### src/rtl/spi_coef_regfile.sv
// SPI-slave coefficient register file: shadow bank written over SPI, active bank swapped on commit.
// Writes/commits land one clock after the 32nd synchronised SCLK rise; read data streams from bit 9.
module spi_coef_regfile #(
  parameter int NUM_CH = 4,
  parameter int TAPS   = 8,
  parameter int COEF_W = 5
) (
  input  logic                             clock,
  input  logic                             reset,
  input  logic                             SCLK,
  input  logic                             MOSI,
  input  logic                             ss,
  output logic                             MISO,
  output logic [NUM_CH*TAPS*COEF_W-1:0]    coef,
  output logic                             commit_pulse,
  output logic [7:0]                       err_cnt
);

  localparam int NREG = NUM_CH * TAPS;

  logic sclk_s1_q, sclk_s2_q, sclk_s3_q;
  logic mosi_s1_q, mosi_s2_q;
  logic ss_s1_q, ss_s2_q, ss_s3_q;

  logic [5:0]        bit_cnt_q, bit_cnt_d;
  logic [30:0]       shift_q, shift_d;
  logic [23:0]       tx_q, tx_d;
  logic              rd_q, rd_d;
  logic              miso_q, miso_d;
  logic              commit_q, commit_d;
  logic [7:0]        err_cnt_q, err_cnt_d;
  logic [COEF_W-1:0] shadow_q [NREG];
  logic [COEF_W-1:0] shadow_d [NREG];
  logic [COEF_W-1:0] active_q [NREG];
  logic [COEF_W-1:0] active_d [NREG];

  logic              sclk_rise, sclk_fall, ss_active, ss_rise;
  logic              sample, last_bit, hdr_bit, frame_wr;
  logic [6:0]        frame_addr, rd_addr;
  logic [COEF_W-1:0] wr_val;
  logic [23:0]       rd_src;

  always_comb begin
    sclk_rise  = sclk_s2_q & ~sclk_s3_q;
    sclk_fall  = ~sclk_s2_q & sclk_s3_q;
    ss_active  = ~ss_s2_q;
    ss_rise    = ss_s2_q & ~ss_s3_q;
    sample     = sclk_rise & ss_active & (bit_cnt_q != 6'd32);
    last_bit   = sample & (bit_cnt_q == 6'd31);
    hdr_bit    = sample & (bit_cnt_q == 6'd7);
    // On the final rise the complete frame is {shift_q, MOSI}
    frame_wr   = last_bit & shift_q[30];
    frame_addr = shift_q[29:23];
    wr_val     = COEF_W'({shift_q[22:0], mosi_s2_q});
    // On the 8th rise the header is {shift_q[6:0], MOSI}
    rd_addr    = {shift_q[5:0], mosi_s2_q};

    rd_src = '0;
    if (rd_addr == 7'h7E) begin
      rd_src = {16'h0000, err_cnt_q};
    end
    for (int k = 0; k < NREG; k++) begin
      if (rd_addr == 7'(k)) begin
        rd_src = 24'(shadow_q[k]);
      end
    end
  end

  always_comb begin
    bit_cnt_d = bit_cnt_q;
    shift_d   = shift_q;
    tx_d      = tx_q;
    rd_d      = rd_q;
    commit_d  = 1'b0;
    err_cnt_d = err_cnt_q;
    shadow_d  = shadow_q;
    active_d  = active_q;

    if (!ss_active) begin
      bit_cnt_d = 6'd0;
      rd_d      = 1'b0;
    end else if (sample) begin
      bit_cnt_d = bit_cnt_q + 6'd1;
      shift_d   = {shift_q[29:0], mosi_s2_q};
    end

    if (hdr_bit && !shift_q[6]) begin
      rd_d = 1'b1;
      tx_d = rd_src;
    end else if (rd_q && ss_active && sclk_fall &&
                 bit_cnt_q >= 6'd9 && bit_cnt_q <= 6'd31) begin
      tx_d = {tx_q[22:0], 1'b0};
    end

    for (int k = 0; k < NREG; k++) begin
      if (frame_wr && frame_addr == 7'(k)) begin
        shadow_d[k] = wr_val;
      end
    end

    if (frame_wr && frame_addr == 7'h7F && mosi_s2_q) begin
      active_d = shadow_q;
      commit_d = 1'b1;
    end

    // ss released mid-frame: count it, leave registers untouched
    if (ss_rise && bit_cnt_q != 6'd0 && bit_cnt_q != 6'd32 && err_cnt_q != 8'hFF) begin
      err_cnt_d = err_cnt_q + 8'd1;
    end

    miso_d = (rd_d && bit_cnt_d >= 6'd8) ? tx_d[23] : 1'b0;
  end

  always_ff @(posedge clock) begin
    if (reset) begin
      sclk_s1_q <= 1'b0;
      sclk_s2_q <= 1'b0;
      sclk_s3_q <= 1'b0;
      mosi_s1_q <= 1'b0;
      mosi_s2_q <= 1'b0;
      ss_s1_q   <= 1'b1;
      ss_s2_q   <= 1'b1;
      ss_s3_q   <= 1'b1;
      bit_cnt_q <= 6'd0;
      shift_q   <= '0;
      tx_q      <= '0;
      rd_q      <= 1'b0;
      miso_q    <= 1'b0;
      commit_q  <= 1'b0;
      err_cnt_q <= 8'd0;
      for (int k = 0; k < NREG; k++) begin
        shadow_q[k] <= '0;
        active_q[k] <= '0;
      end
    end else begin
      sclk_s1_q <= SCLK;
      sclk_s2_q <= sclk_s1_q;
      sclk_s3_q <= sclk_s2_q;
      mosi_s1_q <= MOSI;
      mosi_s2_q <= mosi_s1_q;
      ss_s1_q   <= ss;
      ss_s2_q   <= ss_s1_q;
      ss_s3_q   <= ss_s2_q;
      bit_cnt_q <= bit_cnt_d;
      shift_q   <= shift_d;
      tx_q      <= tx_d;
      rd_q      <= rd_d;
      miso_q    <= miso_d;
      commit_q  <= commit_d;
      err_cnt_q <= err_cnt_d;
      shadow_q  <= shadow_d;
      active_q  <= active_d;
    end
  end

  always_comb begin
    coef = '0;
    for (int k = 0; k < NREG; k++) begin
      coef[k*COEF_W +: COEF_W] = active_q[k];
    end
  end

  assign MISO         = miso_q;
  assign commit_pulse = commit_q;
  assign err_cnt      = err_cnt_q;

endmodule

### config.mk
export PLATFORM = ihp-sg13g2
export DESIGN_NAME = spi_coef_regfile
export DESIGN_NICKNAME = d
export VERILOG_FILES = /design/src/rtl/spi_coef_regfile.sv
export SDC_FILE = /design/constraint.sdc
export NUM_CORES = 1
export LEC_CHECK = 0
export BUFFER_PORTS_ARGS = -buffer_cell sg13g2_buf_2
export CELL_PAD_IN_SITES_DETAIL_PLACEMENT = 2
export CELL_PAD_IN_SITES_GLOBAL_PLACEMENT = 2
export CORE_MARGIN = 24
export CORE_UTILIZATION = 36
export DETAILED_ROUTE_END_ITERATION = 10
export GPL_ROUTABILITY_DRIVEN = 1
export GPL_TIMING_DRIVEN = 0
export PLACE_DENSITY_LB_ADDON = 0.05
export SLEW_MARGIN = 5
export SYNTH_ARGS = -nofsm -noshare
export SYNTH_HDL_FRONTEND = slang
export SYNTH_SLANG_ARGS = --single-unit
### constraint.sdc
create_clock -name clock -period 1.6 [get_ports clock]
set_input_delay 0.16 -clock clock [delete_from_list [all_inputs] [get_ports clock]]
set_output_delay 0.16 -clock clock [all_outputs]
set_load 0.1 [all_outputs]
Word level (Yosys, flattened, before mapping)
Cells that the tools add are included.

storage, ports and cells
  register bits = 400
  output and inout port bits = 170

cells by class
  $add $sub $neg = 2
  $lt $le $gt $ge = 3
  eq/ne operators = 68
  multiplexer cells = 40
  bitwise gates (word level) = 13
  reductions and logical operators = 50

operators by type and width
  kind                                                            count
  2-to-1 mux 24 bit                                               34
  equality test 7 x 5 -> 1 bit, second input constant             32
  equality test 7 x 4 -> 1 bit, second input constant             16
  equality test 7 x 3 -> 1 bit, second input constant             8
  logical AND 1 bit                                               43
  equality test 7 x 2 -> 1 bit, second input constant             4
  equality test 7 x 1 -> 1 bit, second input constant             2
  equality test 7 bit, second input constant                      2
  zero test 7 bit                                                 2
  >= comparator 6 x 4 -> 1 bit, second input constant             2
  2-to-1 mux 6 bit                                                2
  adder 8 x 1 -> 8 bit, second input constant                     1
  AND 1 bit                                                       8
  2-to-1 mux 8 bit                                                1
  inequality test 8 bit, second input constant                    1
  adder 6 x 1 -> 6 bit, second input constant                     1
  equality test 6 x 3 -> 1 bit, second input constant             1
  equality test 6 x 5 -> 1 bit, second input constant             1
  less-or-equal comparator 6 x 5 -> 1 bit, second input constant  1
  inequality test 6 bit, second input constant                    1
  nonzero test 6 bit                                              1
  NOT 1 bit                                                       5
  2-to-1 mux 1 bit                                                3
  AND reduction 2 bit                                             1
  other kinds (3)                                                 3

Logic depth before layout (Yosys ltp)
Gate-level depths: netlist of the first run.

  depth after elaboration = 35
  depth in mapped cells = 11

Worst setup path before layout of the first run
No wires, ideal clock.

  kind = reg-to-reg
  from = register bit_cnt_q[0]
  to = register shadow_q[107] in the netlist's numbering
  arrival = 1477 ps
  data required time = 1477 ps
  path slack = 0 ps
  stages on the path, launching flop included = 11
  buffers on the path = 4
  clock period less this slack = 1600 ps
  cells stage by stage = dfrbpq_1 -> buf_8 -> nand3_1 -> buf_2 -> nor4_2 -> nand4_1 -> buf_4 -> buf_16 -> nor4_2 -> mux2_1 -> nor2b_2

between the ends
  longest elaborated chain between the ends = 5
  elaborated cells between the ends (all ways) = 6
  classes of those cells = eq/ne: 2; bitwise: 3; reduce/logical: 1

ends and longest elaborated chain
  element                 line  text
  from (decl)             25    logic [5:0] bit_cnt_q, bit_cnt_d;
  from (signal assigned)  144   bit_cnt_q <= bit_cnt_d;
  inequality test 6 bit   48    sample = sclk_rise & ss_active & (bit_cnt_q != 6'd32);
  AND 1 bit               48
  AND 1 bit *             49    last_bit = sample & (bit_cnt_q == 6'd31);
  AND 1 bit *             52    frame_wr = last_bit & shift_q[30];
  logical AND 1 bit *     96    if (frame_wr && frame_addr == 7'(k)) begin
  to (signal assigned)    151   shadow_q <= shadow_d;
  to (decl)               32    logic [COEF_W-1:0] shadow_q [NREG];

Every way passes the cells marked *; elsewhere a longest branch is shown, timed or not.
A chain may end at the register's enable or synchronous reset.

Worst setup path in the final report of the first run
  from = register bit_cnt_q[0]
  to = register shadow_q[34] in the netlist's numbering

Same word-level chain as after synthesis.

==> results.json, run 1 <==
{
  "root_buffer": "buf_16",
  "fp.dieW_um": 361,
  "finalSetupViolations": 213,
  "synth_area_um2": 35400,
  "cts_buffer_depth": 3,
  "finalCritPeriodShare": 1.18,
  "hold_viol": 0,
  "numPortBuffers": 173,
  "crit_path_cell_trace": "nand3_1 > buf_2 > nor4_2 > buf_2 > buf_1 > and4_2 > buf_8 > buf_16 > nand4_1 > buf_4 > nand2_2 > a21oi_2",
  "vias": 18712,
  "drv_fanout": 0,
  "ant_nets": 0,
  "yosysSeqAreaShare": 0.554,
  "cts.reportedPaths.clkPinSlew_ns": 0.03,
  "failed_checks": "negative setup slack",
  "slew_violations": 0,
  "grt_pass1_wl_um": 179000,
  "ioPinCount": 175,
  "maxCapViolCount": 0,
  "cts.sinks": 400,
  "cts_tree": "done",
  "synth.distinct_cells": 35,
  "viasPerCell": 6.16,
  "drtPass1Iterations": 5,
  "stdcell_count": 3039,
  "insertion_delay_ns": 0.30,
  "post-synth-top-area-cell": "dfrbpq_1",
  "antenna_found_initial": 0,
  "crit_fanout": 5,
  "synth_top_area_frac": 0.554,
  "synth_cells": 2142,
  "core_area_um2": 97000,
  "rsz0062_at_grt": "yes",
  "power.share.switching": 0.154,
  "grt_pass1_vias": 19588,
  "cp-start-kind": "flop",
  "p_comb_frac": 0.019,
  "htree_levels": 3,
  "synth_top_flop_cell": "dfrbpq_1",
  "grt_max_degree": 9,
  "crit_top_cell": "buf_2",
  "n_tap_cell": 0,
  "fp.dieH_um": 361,
  "drtIter0Drc": 1374,
  "cts_buffers": 59,
  "p_seq_frac": 0.587,
  "fmax_mhz": 531,
  "total_power_mw": 23.1,
  "p_sw_mw": 3.56,
  "internal_power_mw": 19.5,
  "area_delta_synth_final_pct": 47.6,
  "crit_arrival_ns": 2.05,
  "cp-end-kind": "flop",
  "rows": 82,
  "dpl.cell_count": 2871,
  "clkPwrFrac": 0.394,
  "fin_nets": 3040,
  "leakagePower_nw": 3150,
  "globalRouteOverflowTotal": 0,
  "clock_skew_ns": 0.00863,
  "avgSynthCellArea_um2": 16.5,
  "routedWlPerCell_um": 42.9,
  "vdd_ir_drop_max_uv": 12100,
  "min_path_type": "input pin to flop",
  "routed_wl_um": 130000,
  "post-route-worst-setup-slack_ns": -0.283,
  "post-dp-hpwl_um": 98900,
  "post-route-min-period_ns": 1.88,
  "final_area_um2": 52200,
  "track_usage": 0.125,
  "n_antenna_cell": 0,
  "ys_seq_elements": 400,
  "placed_area_um2": 41000,
  "cpMaxStageDelayCell": "nand4_1",
  "ys_warn_count": 1,
  "synthTopCellsByArea": "dfrbpq_1 (55%), nand2_1 (13%), a21oi_1 (8.8%)",
  "gp_congestion": 0.543,
  "die_area_um2": 131000,
  "initial_core_util": 0.365,
  "tightest_slew_ns": 0.461,
  "status": "finished with violations",
  "crit_type": "flop to flop",
  "drc": 0,
  "max_slew_margin": 0.816,
  "drive_gt1_frac": 0.384,
  "whs_ns": 0.164,
  "critPathMaxStageDelay_ns": 0.31,
  "worstPathRequired_ns": 1.76,
  "power.density_nw_per_um2": 442
}
## critical path: cells and delay by family (launching register included)
family	cells	cell delay, ns
simple gates	5	0.78
buf+inv	6	0.74
flops	1	0.20
compound gates	1	0.05
## flip-flops by register name, indices dropped and copies added, names as in the netlist
signal	flops
shift_q	31
ss_s2_q	1
ss_s3_q	1
coef	160
tx_q	24
mosi_s1_q	1
sclk_s2_q	1
shadow_q	160
MISO	1
rd_q	1
sclk_s1_q	1
sclk_s3_q	1
mosi_s2_q	1
err_cnt	8
commit_pulse	1
ss_s1_q	1
bit_cnt_q	6
## metrics by stage
step / worst slack (ns) / setup TNS, ns / utilization
2_1_floorplan: 0.0145 / 0 / -
3_3_place_gp: -0.606 / -109.18 / 0.411
3_5_place_dp: -1.30 / -249.70 / 0.422
4_1_cts: -0.181 / -20.03 / 0.510
5_1_grt: -0.338 / -53.02 / 0.538
6_report: -0.283 / -26.60 / 0.538
## power by group through the flow
stage               registers [mW]  clock network, mW  logic (mW)
floorplan                     13.7                  0       0.197
global placement              13.7                  0       0.292
detailed placement            13.7                  0       0.347
CTS                           13.5               9.13       0.388
global route                  13.5               9.50       0.481
finish                        13.6               9.09       0.436
## cell families after synthesis
family | count (synthesis) | synth area share
compound gates | 435 | 0.117
xor+xnor | 12 | 0.00493
buf+inv | 241 | 0.0564
flops | 400 | 0.554
mux | 59 | 0.0308
other cells | 1 | 0.000205
simple gates | 994 | 0.236
## path summary, 6_finish.rpt
kind,to,slack [ns],cells past startpoint,startpoint
hold / removal,tx_q[23],0.16,3,reset
setup / recovery,shadow_q[34],-0.28,12,bit_cnt_q[0]
setup reg to reg,shadow_q[34],-0.28,12,bit_cnt_q[0]
hold reg to reg,mosi_s2_q,0.26,1,mosi_s1_q
## synth_stat cells, drive strengths merged, types with 18 or more instances
cell type	instances
a221oi	18
nor4	31
and2	20
o21ai	21
nor2b	53
and4	18
or2	27
nor2	56
buf	233
a22oi	46
a21oi	344
mux2	58
dfrbpq	400
nand3	46
nand4	35
nand2	637
nand2b	27
## layout make-up
class,count,area (um2)
inverter,8,43.5
buffer,191,2830
timing repair buffer,475,7350
fill,5778,44800
sequential,400,19600
multi-input combinational,1500,16500
tie,400,2900
clock buffer,65,2950
## timing repair
action                                  CTS  global route
setup buffers                           114            36
resized for setup                       766           415
pin swaps                               224           183
endpoints found under the setup margin  361           375
endpoints found under the hold margin     3             0
hold buffers                              3             0
## layout by cell type (no fill, tap or decap), drive strengths merged
cell type      n
xor2           7
and4          18
tiehi        400
mux2          58
or3            5
dlygate4sd3    3
dfrbpq       400
nor2b         53
a21o           6
and3           6
or4           14
buf          728
nand2        637
nor3          14
a221oi        18
o21ai         21
nand2b        27
or2           27
nor2          56
and2          20
a21oi        344
a22oi         46
nand4         35
inv            8
nor4          31
nand3b         5
mux4           1
nand3         46
xnor2          5
## metal layers
metal   routed length [um]  GRT usage  up-vias
Metal2               67200      0.300     9040
Metal4                6520    0.00979       59
Metal5                 732   0.000673        -
Metal3               55900      0.198      661
Metal1                   -          -     8952
No activity file was read; power rests on OpenSTA's default activity.
==> run 2: changes to the inputs <==
--- a/config.mk
+++ b/config.mk
@@ -5,6 +5,7 @@
 export SDC_FILE = /design/constraint.sdc
 export NUM_CORES = 1
 export LEC_CHECK = 0
+export ABC_AREA = 1
 export BUFFER_PORTS_ARGS = -buffer_cell sg13g2_buf_2
 export CELL_PAD_IN_SITES_DETAIL_PLACEMENT = 2
 export CELL_PAD_IN_SITES_GLOBAL_PLACEMENT = 2
@@ -14,6 +15,7 @@
 export GPL_ROUTABILITY_DRIVEN = 1
 export GPL_TIMING_DRIVEN = 0
 export PLACE_DENSITY_LB_ADDON = 0.05
+export SKIP_LAST_GASP = 1
 export SLEW_MARGIN = 5
 export SYNTH_ARGS = -nofsm -noshare
 export SYNTH_HDL_FRONTEND = slang
==> run 2 against run 1 <==
  * The flow still finishes with violations (negative setup slack)
  * Power increased by 0.71%
  * Critical path type unchanged
  * Die area increased by 4.1%
  * Critical path depth increased by 1
  * Area after synthesis increased by 4.8%
  * Largest power group unchanged
  * Maximum frequency decreased by 1.9%
==> results.json, run 2 <==
{
  "gp_congestion": 0.550,
  "tightest_slew_ns": 0.457,
  "cts_tree": "done",
  "synthTopCellsByArea": "dfrbpq_1 (53%), nand2_1 (6.2%), inv_1 (5.3%)",
  "wl_metal3_um": 53900,
  "finalSetupViolations": 327,
  "synth_top_flop_cell": "dfrbpq_1",
  "cts_buffer_depth": 3,
  "initial_core_util": 0.364,
  "cpMaxStageDelayCell": "o21ai_1",
  "avgSynthCellArea_um2": 15.3,
  "core_area_um2": 102000,
  "p_seq_frac": 0.584,
  "critPathBufInv": 6,
  "drtPass1Iterations": 5,
  "fp.dieH_um": 369,
  "final_common_cell": "tiehi",
  "routed_wl_um": 128000,
  "fmax_mhz": 521,
  "routedWlPerCell_um": 38.3,
  "synth_top_cells_by_count": "dfrbpq_1 (400), inv_1 (360), nand2_1 (319)",
  "crit_type": "flop to flop",
  "final_area_um2": 52900,
  "clock_skew_ns": 0.0142,
  "post-dp-hpwl_um": 99200,
  "viasPerCell": 5.74,
  "max_slew_margin": 0.818,
  "ioPinCount": 175,
  "yosysSeqAreaShare": 0.529,
  "numPortBuffers": 174,
  "min_path_type": "input pin to flop",
  "n_tap_cell": 0,
  "ant_nets": 0,
  "post-route-worst-setup-slack_ns": -0.320,
  "maxCapViolCount": 0,
  "tns_ns": -70.09,
  "drive_gt1_frac": 0.305,
  "antenna_found_initial": 0,
  "seq_area_um2": 19600,
  "grt_max_degree": 9,
  "synth_area_um2": 37100,
  "ys_seq_elements": 400,
  "drc": 0,
  "multiInputGateArea_um2": 15000,
  "fp.dieW_um": 369,
  "whs_ns": 0.0955,
  "drtIter0Drc": 1193,
  "synth.distinct_cells": 28,
  "die_area_um2": 136000,
  "grt_pass1_wl_um": 177000,
  "p_sw_mw": 3.66,
  "ys_warn_count": 1,
  "track_usage": 0.118,
  "root_buffer": "buf_16",
  "vias": 19187,
  "power.share.switching": 0.157,
  "post-synth-top-area-cell": "dfrbpq_1",
  "crit_arrival_ns": 2.08,
  "synth_cells": 2420,
  "rows": 84,
  "cts_buffers": 59,
  "wl_metal2_um": 67600,
  "n_antenna_cell": 0,
  "power.density_nw_per_um2": 439,
  "yosysMostFrequentCell": "dfrbpq_1",
  "cts.sinks": 400,
  "htree_levels": 3,
  "metal4WireLength_um": 5620,
  "vdd_ir_drop_max_uv": 15600,
  "worstPathRequired_ns": 1.76,
  "clkPwrFrac": 0.391,
  "crit_top_cell": "buf_16",
  "placed_area_um2": 42600,
  "post-route-min-period_ns": 1.92,
  "globalRouteOverflowTotal": 0,
  "path_delay_family": "simple AND/OR/NAND/NOR gates",
  "slew_violations": 0,
  "insertion_delay_ns": 0.30,
  "critPathMaxStageDelay_ns": 0.26,
  "failed_checks": "negative setup slack",
  "most-common-layout-cells": "tiehi (400), dfrbpq_1 (391), inv_1 (346)",
  "area_delta_synth_final_pct": 42.9,
  "crit_fanout": 6,
  "finalCritPeriodShare": 1.20,
  "drv_fanout": 0,
  "cp-start-kind": "flop",
  "fill_cells": 6313,
  "hold_viol": 0,
  "cts.reportedPaths.clkPinSlew_ns": 0.03,
  "dp_slack_ns": -0.963,
  "grt_pass1_vias": 20240,
  "crit_path_cell_trace": "inv_2 > nor3_2 > nand4_1 > nor3_2 > nand4_1 > buf_2 > nand2b_2 > buf_8 > buf_16 > buf_16 > buf_16 > o21ai_1 > a21oi_1",
  "total_power_mw": 23.2,
  "leakagePower_nw": 3400,
  "status": "finished with violations",
  "internal_power_mw": 19.6,
  "cp-end-kind": "flop",
  "rsz0062_at_grt": "yes",
  "fin_nets": 3344,
  "p_comb_frac": 0.026,
  "synth_top_area_frac": 0.529
}
-- run 2: cell count changes after synthesis, moves of 86 or more --
| cell | change |
|---|---|
| a21oi_1 | -138 |
| inv_1 | +352 |
| nand2_1 | -318 |
| nand2_2 | +86 |
| nand3_1 | +127 |
| nor2_1 | +140 |
| nor2b_2 | +116 |
| o21ai_1 | +186 |
-- run 2: what timing repair did --
item,in CTS,in global routing
hold endpoints to repair,3,0
setup buffers,115,58
pin swaps,103,121
hold buffers,3,0
resized for setup,578,200
setup endpoints to repair,348,372
-- run 2: kinds of logic (layout without fill, tap and decap cells) --
group	Yosys count	count (layout)	share of synthesized area
flip-flops	400	400	0.529
AO/OA/AOI/OAI	439	439	0.109
other	1	400	0.000196
AND/OR/NAND/NOR	1056	1056	0.256
buffers and inverters	523	1047	0.106
XOR/XNOR	1	1	0.000392
-- run 2: per-stage QoR --
step	utilization	cells
after CTS	0.502	3307
after global placement	0.408	2993
after detailed placement	0.418	3139
after floorplan	-	2819
after global routing	0.520	3343
final	0.520	3343
-- run 2: final cells by class --
class	instances	share of cell area
sequential	400	0.370
multi-input combinational	1496	0.283
timing repair buffer	475	0.143
clock buffer	65	0.0557
tie	400	0.0548
buffer	147	0.0546
inverter	360	0.0383
-- run 2: power groups by stage --
stage | Sequential, mW | Clock, mW | Combinational [mW]
detailed placement | 13.7 | 0 | 0.509
floorplan | 13.7 | 0 | 0.322
global route | 13.6 | 9.53 | 0.664
global placement | 13.7 | 0 | 0.451
finish | 13.6 | 9.08 | 0.596
CTS | 13.6 | 9.14 | 0.544
-- run 2: worst reg2reg max path, stage by stage, from the launching register on --
cell,delay [ns]
dfrbpq_1,0.18
inv_2,0.04
nor3_2,0.11
nand4_1,0.21
nor3_2,0.15
nand4_1,0.12
buf_2,0.12
nand2b_2,0.13
buf_8,0.12
buf_16,0.10
buf_16,0.09
buf_16,0.07
o21ai_1,0.26
a21oi_1,0.08
-- run 2: final timing paths --
check | startpoint | endpoint | slack (ns) | cells past startpoint
max | sclk_s2_q | coef[59] | -0.32 | 13
min | reset | err_cnt[1] | 0.1 | 3
max reg2reg | sclk_s2_q | coef[59] | -0.32 | 13
min reg2reg | sclk_s1_q | sclk_s2_q | 0.26 | 1
-- run 2: layer usage --
metal   vias up  GRT usage  part of all wire
Metal4       30    0.00684             0.044
Metal1     9478          -                 -
Metal5        -    0.00194            0.0068
Metal3      529      0.182              0.42
Metal2     9150      0.292              0.53
